`config.mk`:
```
export PLATFORM = ihp-sg13g2
export DESIGN_NAME = instruction_fetch_unit
export DESIGN_NICKNAME = d
export VERILOG_FILES = /design/src/rtl/catcore_fetch_pkg.sv /design/src/rtl/fetch_output_register.sv /design/src/rtl/instruction_fetch_unit.sv
export SDC_FILE = /design/constraint.sdc
export NUM_CORES = 1
export LEC_CHECK = 0
export CAP_MARGIN = 20
export CORE_ASPECT_RATIO = 1.1
export CORE_MARGIN = 25
export CORE_UTILIZATION = 50
export DETAILED_ROUTE_END_ITERATION = 10
export DONT_BUFFER_PORTS = 1
export PLACE_DENSITY = 0.69
export SYNTH_ARGS = -nofsm -noshare
export SYNTH_HDL_FRONTEND = slang
export SYNTH_HIERARCHICAL = 1
export SYNTH_SLANG_ARGS = --single-unit
```
`constraint.sdc`:
```
create_clock -name clock -period 1.6 [get_ports clock]
set_input_delay 0.08 -clock clock [delete_from_list [all_inputs] [get_ports clock]]
set_output_delay 0.08 -clock clock [all_outputs]
set_load 0.01 [all_outputs]
```
`src/rtl/catcore_fetch_pkg.sv`:
```
// Shared fetch-side definitions: FSM state encoding and default bus widths.
package catcore_fetch_pkg;

  localparam int unsigned DEFAULT_ADDR_WIDTH = 32;
  localparam int unsigned DEFAULT_DATA_WIDTH = 32;

  typedef enum logic [1:0] {
    IDLE      = 2'd0,
    REQUEST   = 2'd1,
    WAIT_RESP = 2'd2
  } fetch_state_t;

endpackage

```
`src/rtl/fetch_output_register.sv`:
```
// One-entry valid/ready holding register presenting a fetched word and its PC to the decoder.
module fetch_output_register
  import catcore_fetch_pkg::*;
#(
  parameter int unsigned ADDR_WIDTH = DEFAULT_ADDR_WIDTH,
  parameter int unsigned DATA_WIDTH = DEFAULT_DATA_WIDTH
) (
  input  logic                  clock,
  input  logic                  reset,
  input  logic                  load_i,
  input  logic                  consume_i,
  input  logic                  clear_i,
  input  logic [DATA_WIDTH-1:0] data_i,
  input  logic [ADDR_WIDTH-1:0] pc_i,
  output logic                  valid_o,
  output logic [DATA_WIDTH-1:0] data_o,
  output logic [ADDR_WIDTH-1:0] pc_o
);

  logic                  valid_q, valid_d;
  logic [DATA_WIDTH-1:0] data_q, data_d;
  logic [ADDR_WIDTH-1:0] pc_q, pc_d;

  // A load wins over a same-cycle consume, so capture+consume keeps the slot full.
  always_comb begin
    valid_d = valid_q;
    data_d  = data_q;
    pc_d    = pc_q;
    if (clear_i) begin
      valid_d = 1'b0;
    end else if (load_i) begin
      valid_d = 1'b1;
      data_d  = data_i;
      pc_d    = pc_i;
    end else if (consume_i) begin
      valid_d = 1'b0;
    end
  end

  always_ff @(posedge clock) begin
    if (reset) begin
      valid_q <= 1'b0;
      data_q  <= '0;
      pc_q    <= '0;
    end else begin
      valid_q <= valid_d;
      data_q  <= data_d;
      pc_q    <= pc_d;
    end
  end

  assign valid_o = valid_q;
  assign data_o  = data_q;
  assign pc_o    = pc_q;

endmodule

```
`src/rtl/instruction_fetch_unit.sv`:
```
// Fetch FSM: requests the word at the current PC, holds the PC until the word returns,
// and discards in-flight responses across a control-flow flush.
module instruction_fetch_unit
  import catcore_fetch_pkg::*;
#(
  parameter int unsigned ADDR_WIDTH = DEFAULT_ADDR_WIDTH,
  parameter int unsigned DATA_WIDTH = DEFAULT_DATA_WIDTH
) (
  input  logic                  clock,
  input  logic                  reset,
  input  logic [ADDR_WIDTH-1:0] pc_address,
  output logic                  pc_halt,
  input  logic                  flush,
  output logic                  mem_req_valid,
  output logic [ADDR_WIDTH-1:0] mem_req_addr,
  input  logic                  mem_req_ready,
  input  logic                  mem_resp_valid,
  input  logic [DATA_WIDTH-1:0] mem_resp_data,
  output logic                  inst_valid,
  output logic [DATA_WIDTH-1:0] inst_data,
  output logic [ADDR_WIDTH-1:0] inst_pc,
  input  logic                  inst_ready
);

  fetch_state_t          state_q, state_d;
  logic                  drop_q, drop_d;
  logic [ADDR_WIDTH-1:0] req_pc_q, req_pc_d;
  logic                  slot_free;
  logic                  handshake;
  logic                  accept;

  assign slot_free = !inst_valid || inst_ready;
  assign handshake = mem_req_valid && mem_req_ready;
  assign accept    = !reset && (state_q == WAIT_RESP) && mem_resp_valid && !drop_q && !flush;

  always_comb begin
    state_d       = state_q;
    drop_d        = drop_q;
    req_pc_d      = req_pc_q;
    mem_req_valid = 1'b0;
    mem_req_addr  = '0;
    pc_halt       = 1'b1;
    // Reset is synchronous, so the combinational outputs are gated explicitly while it is held.
    if (!reset) begin
      pc_halt = !(accept || flush);
      unique case (state_q)
        IDLE: state_d = REQUEST;
        REQUEST: begin
          mem_req_valid = slot_free;
          mem_req_addr  = pc_address;
          req_pc_d      = pc_address;
          if (slot_free && mem_req_ready) begin
            state_d = WAIT_RESP;
            drop_d  = flush;
          end
        end
        WAIT_RESP: begin
          if (mem_resp_valid) begin
            state_d = REQUEST;
            drop_d  = 1'b0;
          end else if (flush) begin
            drop_d = 1'b1;
          end
        end
        default: state_d = IDLE;
      endcase
    end
  end

  always_ff @(posedge clock) begin
    if (reset) begin
      state_q  <= IDLE;
      drop_q   <= 1'b0;
      req_pc_q <= '0;
    end else begin
      state_q  <= state_d;
      drop_q   <= drop_d;
      req_pc_q <= req_pc_d;
    end
  end

  fetch_output_register #(
    .ADDR_WIDTH(ADDR_WIDTH),
    .DATA_WIDTH(DATA_WIDTH)
  ) u_output_register (
    .clock    (clock),
    .reset    (reset),
    .load_i   (accept),
    .consume_i(inst_ready),
    .clear_i  (flush),
    .data_i   (mem_resp_data),
    .pc_i     (req_pc_q),
    .valid_o  (inst_valid),
    .data_o   (inst_data),
    .pc_o     (inst_pc)
  );

  logic unused_handshake;
  assign unused_handshake = handshake;

endmodule

```
Yosys cells after proc, flatten, opt, wreduce, memory -nomap -nowiden
Index checks and enable logic that the tools add are counted.
- output and inout bits: 99
- bits in latches: 0
- bits of input ports: 70
- RAM bits: 0
- logic and storage cells: 45
- memories kept: 0
- bits in read-only memories: 0
- register bits: 100
- shift-type cells: 0
- reductions and logical operators: 19
- order comparisons: 0
- bitwise operators: 1
- $mul: 0
- mux-type cells: 14
- add/subtract/negate cells: 0
- div/mod/pow operators: 0
- eq/ne operators: 5
- operators by type and width (operator ; count):
    32-bit two-way mux ; 2
    1-bit two-way mux ; 8
    2-bit case mux with 3 select lines ; 1
    1-bit logical AND ; 5
    1-bit logical NOT ; 5
    2-bit two-way mux ; 2
    2-bit inequality test, second input constant ; 2
    2-bit AND reduction ; 2
    2-bit nonzero test ; 2
    3-bit inequality test, second input constant ; 1
    3-bit AND reduction ; 1
    2-bit by 1-bit equality test with 1-bit output, second input constant ; 1
    2-bit equality test, second input constant ; 1
    2-bit logical NOT ; 1
    1-bit logical OR ; 2
    1-bit case mux with 2 select lines ; 1
    2-bit OR reduction ; 1
    1-bit inverter ; 1

Longest topological paths before layout
Gate-level depths: netlist (run 1).
- depth in word-level cells: 8
- mapped depth: 7
- gate-level depth less buffers: 5

Cells and area by module
The synthesis (run 1) kept the hierarchy.
- modules (own cells, without submodules) (module ; area each (sq um) ; sequential area each (sq um) ; cells each ; times used):
    fetch_output_register ; 6038.3 ; 3184.3 ; 285 ; 1
    instruction_fetch_unit ; 2930.9 ; 1714.6 ; 166 ; 1

Worst setup path before layout (run 1)
No wires, ideal clock.
- path type: register to register
- from: register state_q[0]
- to: register u_output_register.pc_q[10], in the netlist u_output_register/pc_o[10]
- slack: 466 ps
- clock period less this slack: 1134 ps
- buffers on the path: 2
- data required time: 1478 ps
- stages on the path, launching flop included: 8
- arrival: 1012 ps
- setup time: 122 ps
- path through: dfrbpq_1 nor2b_1 nand2_1 nor4_1 nor2b_2 buf_8 buf_16 mux2_1
- cells in the longest elaborated chain, start to end: 6
- RTL lines (what ; RTL line ; source):
    start, declared ; instruction_fetch_unit.sv:25 ; fetch_state_t state_q, state_d;
    start signal, assigned ; instruction_fetch_unit.sv:76 ; state_q <= state_d;
    2-bit equality test ; instruction_fetch_unit.sv:34 ; assign accept = !reset && (state_q == WAIT_RESP) && mem_resp_valid && !drop_q && !flush;
    1-bit logical AND (4 in series) ; instruction_fetch_unit.sv:34 ;
    named net accept ; instruction_fetch_unit.sv:30 ; logic accept;
    2-bit AND reduction (no source line) ; -- ;
    end signal, assigned ; fetch_output_register.sv:48 ; pc_q <= pc_d;
    end, declared ; fetch_output_register.sv:22 ; logic [ADDR_WIDTH-1:0] pc_q, pc_d;
The timed path passes the listed nets, and every way through them passes these cells.
A chain may end at the register's enable or synchronous reset.

Worst setup path after layout (run 1)
- from: register state_q[0]
- to: register u_output_register.data_q[22], in the netlist u_output_register/data_o[22]
- cells in the longest elaborated chain, start to end: 6
- RTL lines (what ; RTL line ; source):
    2-bit equality test ; instruction_fetch_unit.sv:34 ;
    1-bit logical AND (4 in series) ; instruction_fetch_unit.sv:34 ;
    named net accept ; instruction_fetch_unit.sv:30 ;
    2-bit AND reduction (no source line) ; -- ;
    end signal, assigned ; fetch_output_register.sv:47 ; data_q <= data_d;
    end, declared ; fetch_output_register.sv:21 ; logic [DATA_WIDTH-1:0] data_q, data_d;
The timed path passes the listed nets, and every way through them passes these cells.

==> results of run 1 <==
## report_power, final
part,switching (mW),internal (mW)
Combinational,0.169,0.243
Clock,0.623,0.778
Sequential,0.0229,3.46
Total,0.815,4.48
## logic make-up (layout without fill, tap and decap cells)
logic type             Yosys count  count (layout)  synth area share, %
flip-flops                     100             100                54.62
AO/OA/AOI/OAI                   38              38                4.538
buffers and inverters           67             218                9.407
multiplexers                    64              64                12.95
other                            2             100               0.1618
AND/OR/NAND/NOR                180             180                18.33
## sequential cells by signal, summed over array words and instances (netlist names)
name                       flops
req_pc_q                      32
u_output_register/data_o      32
u_output_register/pc_o        32
state_q                        2
drop_q                         1
u_output_register/valid_o      1
## critical path, delay by kind of cell, from the launching register on
| family | cells | cell delay (ps) |
|---|---|---|
| buffers and inverters | 2 | 470 |
| flip-flops | 1 | 210 |
| multiplexers | 1 | 150 |
| AND/OR/NAND/NOR | 4 | 560 |
## final cells by class
class | count | area, µm² | share of cell area, %
sequential | 100 | 4899 | 41.54
multi-input combinational | 282 | 3224 | 27.34
timing repair buffer | 154 | 2297 | 19.48
tie | 100 | 725.8 | 6.154
clock buffer | 17 | 391.9 | 3.323
inverter | 35 | 190.5 | 1.615
clock inverter | 12 | 65.32 | 0.5538
## cell usage in the layout (no fill, tap or decap), drive strengths merged
master / netlist / routed
nor2b: 132 / 132
dlygate4sd3: 0 / 121
dfrbpq: 100 / 100
tiehi: 2 / 100
mux2: 64 / 64
buf: 32 / 50
inv: 35 / 47
and2: 36 / 36
a22oi: 32 / 32
o21ai: 3 / 3
nor2: 3 / 3
nand2: 2 / 2
nand2b: 2 / 2
a21oi: 2 / 2
nor4: 1 / 1
nand3: 1 / 1
or3: 1 / 1
nand4: 1 / 1
a221oi: 1 / 1
or2: 1 / 1
## repair_timing
action                                 CTS  global route
setup endpoints to repair                0             9
setup buffers                            0             1
endpoints found under the hold margin  100            40
hold buffers                           116             6
gates resized for setup                  0             3
## layer usage
layer | global-route usage, % | share of wire (%) | vias to the layer above
Metal2 | 20.69 | 56 | 1700
Metal4 | 0.1986 | 2.3 | 0
Metal1 | - | - | 1941
Metal3 | 11.57 | 42 | 74
Metal5 | 0 | 0 | -
## worst max path at each step
stage | slack, ps | from | endpoint
after global routing | 4 | state_q[0]$_SDFFE_PP0P_ | mem_req_addr[26]
after CTS | 60 | state_q[0]$_SDFFE_PP0P_ | u_output_register/data_o[30]$_SDFFE_PP0P_
final | 90 | state_q[0]$_SDFFE_PP0P_ | u_output_register/data_o[22]$_SDFFE_PP0P_
after global placement | 220 | state_q[0]$_SDFFE_PP0P_ | u_output_register/data_o[1]$_SDFFE_PP0P_
after floorplan | 470 | state_q[0]$_SDFFE_PP0P_ | u_output_register/pc_o[10]$_SDFFE_PP0P_
after detailed placement | 170 | state_q[0]$_SDFFE_PP0P_ | u_output_register/data_o[4]$_SDFFE_PP0P_
## through the flow
step | instances | hold WS (ps) | total power [mW] | setup WS [ps]
floorplan | 549 | 135.8 | 3.729 | 466.2
global placement | 548 | 190.2 | 3.714 | 220.9
detailed placement | 548 | 187.3 | 3.720 | 169.7
CTS | 693 | -71.02 | 5.277 | 59.64
global route | 700 | 10.54 | 5.460 | 4.039
finish | 700 | -34.48 | 5.293 | 93.26
==> impl_metrics.toml, run 1 <==
[layout]
nets = 760
drive_above_1_share_pct = 4.429
postLayoutCoreUtil_pct = 68.13
final_area_mm2 = 0.01179
diodes = 0
num-fill-cells = 761
area_growth_pct = 31.47

[synth]
syn-instance-count = 451
ys_types = 26
yosys-top-cells-area = "dfrbpq_1 (55%), nor2b_1 (13%), mux2_1 (13%)"
synth_flop_cell = "dfrbpq_1"
synth_common_cells = "nor2b_1 (130), dfrbpq_1 (100), mux2_1 (64)"
synth_top_area_share_pct = 54.62
ys_seq_area_share_pct = 54.62
synth_top_area_cell = "dfrbpq_1"
synth_most_common_cell = "nor2b_1"
yosysWarningCount = 4
syn-mean-instance-area_um2 = 19.89
synth_area_mm2 = 0.008970
synth_seq_cells = 100

[sta]
finalHoldViolCount = 2
setup_viol = 0
post-route-period-util_pct = 94.17
slew_viol_final = 0
fmax_mhz = 663.7
holdWs_ps = -34.48
fin_skew_ps = 3.459
slew_headroom_pct = 87.51
min_period_ps = 1507
rsz0062_at_grt = "false"
fin_setup_tns_ps = 0
worst_pin_slew_ps = 313.1
drv_fanout = 4

[die]
rows = 36
dieArea_mm2 = 0.03385
nWellTaps = 0
core_mm2 = 0.01731
start_util_pct = 51.82
chipWidth_um = 177.7
ios = 169
die_h_um = 190.5

[worst_setup_path]
crit_type = "reg -> reg"
r2r_cells = 7
r2r_start = "state_q[0]$_SDFFE_PP0P_"
reg2reg_slack_ps = 90
crit_fanout = 8
cp.required_ps = 1820
worstReg2RegEnd = "u_output_register/data_o[22]$_SDFFE_PP0P_"
critPathArrivalTime_ps = 1730
crit_chain = "nor2b_1 -> nand2_1 -> nor4_2 -> nor2b_2 -> buf_8 -> mux2_1 -> dlygate4sd3_1"
cp_slowest_cell = "dlygate4sd3_1"
max_stage_delay_ps = 370
cp-end-kind = "flop"
startpoint_type = "flop"

[detailed_routing]
via_count = 3715
wl_metal2_um = 11630
route.metal4.wl_um = 475
firstDrtPassIters = 4
vias_per_cell = 5.307
drt.antenna.violating_nets = 0
drtIter0Drc = 229
remaining_drc_errors = 0
dr_wl_metal3_um = 8743
routed_wl_um = 20850
detail_route.wl_per_cell_um = 29.78

[power_and_ir_drop]
powerDensity_mw_per_mm2 = 448.8
cellLeakagePower_nw = 441.1
ir_drop_mv = 4.140

[worst_hold_path]
hold_path_class = "in -> reg"
min_to = "req_pc_q[4]$_SDFFE_PP0P_"
hold_start = "reset"
min_path_cells = 3

[grt]
overflow = 0
track_usage_pct = 7.862
grt_pass1_vias = 3839
grt_pass1_wl_um = 29110
antenna_found_initial = 0
grt_max_degree = 135

[run_status]
status = "finished, violations left"
violations = "negative hold slack, max-fanout violations"

[cts]
clk_pin_slew_ps = 40
cts-root-buf = "buf_4"
numCtsBuffers = 17
clock_latency_ps = 340
clock-sinks = 100
cts_tree = "built"
cts-htree-levels = 4
clk_path_buf_depth = 2

[placement]
hpwl_um = 13530
placed_area_mm2 = 0.009292
io_buffers = 0
place.gp.congestion = 0.5749

[job]
max_cap_viol_count = 0
No activity file was read; power rests on OpenSTA's default activity.
==> run 2, diff against run 1 <==
CTS_BUF_LIST = sg13g2_buf_8   (was default)
==> impl_metrics.toml, run 2 (synthesized netlist as in run 1, its figures left out) <==
[worst_setup_path]
cp.required_ps = 1710
crit_fanout = 8
cp_slowest_cell = "mux2_1"
crit_type = "reg -> reg"
startpoint_type = "flop"
crit_chain = "nor2b_1 -> nand2_1 -> nor4_1 -> nor2b_2 -> buf_8 -> buf_1 -> mux2_1"
cp-end-kind = "flop"
critPathArrivalTime_ps = 1540
max_stage_delay_ps = 210
r2r_cells = 7

[detailed_routing]
routed_wl_um = 17670
firstDrtPassIters = 4
drt.antenna.violating_nets = 0
remaining_drc_errors = 0
dr_wl_metal3_um = 7766
vias_per_cell = 5.328
wl_metal2_um = 9661
drtIter0Drc = 170
route.metal4.wl_um = 239
top_layer = "Metal4"
detail_route.wl_per_cell_um = 28.82
via_count = 3266

[cts]
numCtsBuffers = 17
clk_pin_slew_ps = 30
cts_setup_buffers = 0
clk_path_buf_depth = 2
ctsResizeCount = 0
clock-sinks = 100
clock_latency_ps = 230
cts_tree = "built"
ctsHoldBuffers = 36
cts-htree-levels = 4
cts-root-buf = "buf_8"

[sta]
min_period_ps = 1430
slew_headroom_pct = 91.33
slew_viol_final = 0
fmax_mhz = 699.3
drv_fanout = 1
fin_setup_tns_ps = 0
fin_skew_ps = 4.042
post-route-period-util_pct = 89.38
rsz0062_at_grt = "false"
finalHoldViolCount = 0
worst_pin_slew_ps = 217.3
setup_viol = 0

[grt]
grt_pass1_vias = 3503
track_usage_pct = 7.153
antenna_found_initial = 0
grt_pass1_wl_um = 26440
overflow = 0
grt_max_degree = 134

[die]
core_mm2 = 0.01731
start_util_pct = 51.82
die_h_um = 190.5
rows = 36
dieArea_mm2 = 0.03385
nWellTaps = 0
ios = 169
chipWidth_um = 177.7

[job]
max_cap_viol_count = 0

[power_and_ir_drop]
finalPower_mw = 5.158
ir_drop_mv = 6.915
powerDensity_mw_per_mm2 = 498.6
cellLeakagePower_nw = 492.3

[layout]
nets = 673
area_growth_pct = 15.33
drive_above_1_share_pct = 4.241
final_common_cell = "nor2b_1"
num-fill-cells = 885
final_cell_mix = "nor2b_1 (130), dfrbpq_1 (100), tiehi (100)"
diodes = 0

[placement]
io_buffers = 0
hpwl_um = 13530
place.gp.congestion = 0.5749

[worst_hold_path]
min_path_cells = 2
hold_path_class = "in -> reg"

[run_status]
violations = "max-fanout violations"
status = "finished, violations left"
[run 2: cell types whose count changed in the layout (fill, tap and decap cells not counted)]
| cell | delta |
|---|---|
| nor4_1 | +1 |
| buf_16 | -1 |
| buf_8 | +1 |
| dlygate4sd3_1 | -85 |
| buf_2 | -3 |
| buf_4 | -1 |
| nor4_2 | -1 |
| buf_1 | +2 |
[run 2: critical path: cells and delay by family, from the launching register on]
kind	cells	cell delay, ps
simple gates	4	580
flops	1	200
mux	1	210
buf+inv	2	310
[run 2: worst paths after layout]
path                                                from                                       end  slack, ps
worst min register to register  req_pc_q[5]$_SDFFE_PP0P_                  req_pc_q[5]$_SDFFE_PP0P_        300
worst max register to register   state_q[0]$_SDFFE_PP0P_  u_output_register/data_o[4]$_SDFFE_PP0P_        170
worst min-delay path                               reset                   state_q[1]$_SDFFE_PP0P_         10
worst max-delay path             state_q[0]$_SDFFE_PP0P_  u_output_register/data_o[4]$_SDFFE_PP0P_        170
[run 2: stage by stage]
stage | util [%] | std cells | setup WS [ps] | area (µm²) | hold WS, ps
floorplan | - | 549 | 466.2 | 9682 | 135.8
global placement | 53.68 | 548 | 220.9 | 9292 | 190.2
detailed placement | 53.68 | 548 | 169.7 | 9292 | 187.3
CTS | 59.77 | 613 | 157.8 | 10350 | 27.93
global route | 59.77 | 613 | 33.93 | 10350 | 19.80
finish | 59.77 | 613 | 169.9 | 10350 | 12.56
[run 2: power by group]
group          internal (mW)  total (mW)  switching [mW]
clock                  0.797        1.41           0.614
combinational          0.136       0.263           0.127
sequential              3.46        3.48          0.0225
[run 2: cell type report]
cell class	count	area (µm²)	share of cell area [%]
sequential	100	4899	47.35
inverter	35	190.5	1.841
timing repair buffer	67	851.0	8.225
clock inverter	12	65.32	0.6314
multi-input combinational	282	3213	31.06
tie	100	725.8	7.015
clock buffer	17	401.0	3.876
[run 2: metal layers]
metal	vias up	global-route usage (%)
Metal1	1769	-
Metal2	1464	17.85
Metal3	33	11.27
Metal4	0	0.1986
Metal5	-	0
==> run 3, diff against run 2 <==
--- a/config.mk
+++ b/config.mk
@@ -13,5 +13,5 @@
 export DETAILED_ROUTE_END_ITERATION = 10
 export DONT_BUFFER_PORTS = 1
-export PLACE_DENSITY = 0.69
+export PLACE_DENSITY = 0.68
 export SYNTH_ARGS = -nofsm -noshare
 export SYNTH_HDL_FRONTEND = slang
==> constraint.sdc (replaced) <==
create_clock -name clock -period 1.6 [get_ports clock]
set_input_delay 0.08 -clock clock [delete_from_list [all_inputs] [get_ports clock]]
set_output_delay 0.08 -clock clock [all_outputs]
set_load 0.005 [all_outputs]
==> impl_metrics.toml, run 3 (synthesized netlist as in run 1, its figures left out) <==
[cts]
clk_pin_slew_ps = 30
clock-sinks = 100
cts-htree-levels = 4
cts-root-buf = "buf_8"
cts_tree = "built"
clk_path_buf_depth = 2
clock_latency_ps = 230
numCtsBuffers = 17
ctsResizeCount = 0

[worst_setup_path]
cp_slowest_cell = "dfrbpq_1"
crit_chain = "nor2b_2 -> and2_2 -> buf_1 -> buf_1 -> and2_1"
critPathArrivalTime_ps = 1300
cp-end-kind = "primary output"
crit_fanout = 8
cp.required_ps = 1520
max_stage_delay_ps = 230
startpoint_type = "flop"
crit_top_cell = "buf_1"
crit_type = "reg -> out"

[placement]
placed_area_mm2 = 0.009364
place.gp.congestion = 0.5743
hpwl_um = 13220
io_buffers = 0

[sta]
slew_viol_final = 0
finalHoldViolCount = 0
drv_fanout = 1
min_period_ps = 1376
setup_viol = 0
slew_headroom_pct = 92.67
fin_skew_ps = 2.083
fin_setup_tns_ps = 0
worst_pin_slew_ps = 183.7
post-route-period-util_pct = 85.99
rsz0062_at_grt = "false"
fmax_mhz = 726.8

[die]
nWellTaps = 0
start_util_pct = 51.82
ios = 169
die_h_um = 190.5
rows = 36
dieArea_mm2 = 0.03385
core_mm2 = 0.01731
chipWidth_um = 177.7

[power_and_ir_drop]
powerDensity_mw_per_mm2 = 493.4
finalPower_mw = 5.147
cellLeakagePower_nw = 495.1
ir_drop_mv = 6.706

[grt]
grt_pass1_vias = 3400
grt_pass1_wl_um = 25730
overflow = 0
track_usage_pct = 6.952
grt_max_degree = 134
antenna_found_initial = 0

[layout]
final_area_mm2 = 0.01043
diodes = 0
final_common_cell = "nor2b_1"
final_cell_mix = "nor2b_1 (130), dfrbpq_1 (100), tiehi (100)"
drive_above_1_share_pct = 5.057
area_growth_pct = 16.30
nets = 673

[detailed_routing]
firstDrtPassIters = 4
dr_wl_metal3_um = 7457
routed_wl_um = 17370
remaining_drc_errors = 0
top_layer = "Metal4"
vias_per_cell = 5.199
wl_metal2_um = 9768
route.metal4.wl_um = 141
drtIter0Drc = 217
detail_route.wl_per_cell_um = 28.33
drt.antenna.violating_nets = 0
via_count = 3187

[run_status]
violations = "max-fanout violations"
status = "finished, violations left"

[worst_hold_path]
hold_path_class = "in -> reg"

[job]
max_cap_viol_count = 0
-- run 3: cell count changes in the layout (fill, tap and decap cells not counted) --
cell   before  now
buf_1      26   21
buf_2       3    2
buf_8      19   24
buf_4       0    1
-- run 3: path summary, 6_finish.rpt --
check	endpoint	from	slack [ps]	depth (start not counted)
worst max-delay path	mem_req_addr[15]	state_q[0]$_SDFFE_PP0P_	220	5
worst min-delay path	state_q[1]$_SDFFE_PP0P_	reset	2	2
worst max register to register	u_output_register/data_o[27]$_SDFFE_PP0P_	state_q[0]$_SDFFE_PP0P_	230	7
worst min register to register	req_pc_q[15]$_SDFFE_PP0P_	req_pc_q[15]$_SDFFE_PP0P_	300	2
-- run 3: per-stage QoR --
step | hold WS (ps) | worst slack (ps) | std cells | util [%]
final | 1.664 | 224.2 | 613 | 60.27
after detailed placement | 201.8 | 129.9 | 546 | 54.10
after CTS | 24.67 | 111.4 | 611 | 60.19
after global placement | 194.1 | 236.5 | 546 | 54.10
after global routing | 25.61 | 118.6 | 613 | 60.27
after floorplan | 135.8 | 466.2 | 549 | -
-- run 3: repair_timing --
action | 4_1_cts | 5_1_grt
endpoints found under the setup margin | 0 | 3
endpoints found under the hold margin | 35 | 0
setup buffers | 0 | 2
hold buffers | 36 | 0
-- run 3: where the power goes --
part | internal [mW] | switching, mW
combinational | 0.136 | 0.117
clock | 0.797 | 0.612
sequential | 3.46 | 0.0232
total | 4.39 | 0.752
-- run 3: layout make-up --
class	count	area, µm²
tie cells	100	725.8
clock inverters	12	65.32
fillers	863	6877
clock buffers	17	401.0
flip-flops and latches	100	4899
multi-input cells	282	3213
repair buffers	67	938.0
inverters	35	190.5
-- run 3: routing by layer --
metal   vias to the layer above  global-route usage (%)
Metal3                       28                   10.62
Metal4                        0                       0
Metal5                        -                       0
Metal2                     1407                   17.97
Metal1                     1752                       -
-- run 3: critical path: cells and delay by family, from the launching register on --
family,cells,cell delay (ps)
buffers and inverters,2,350
and+or+nand+nor,3,490
DFF,1,230
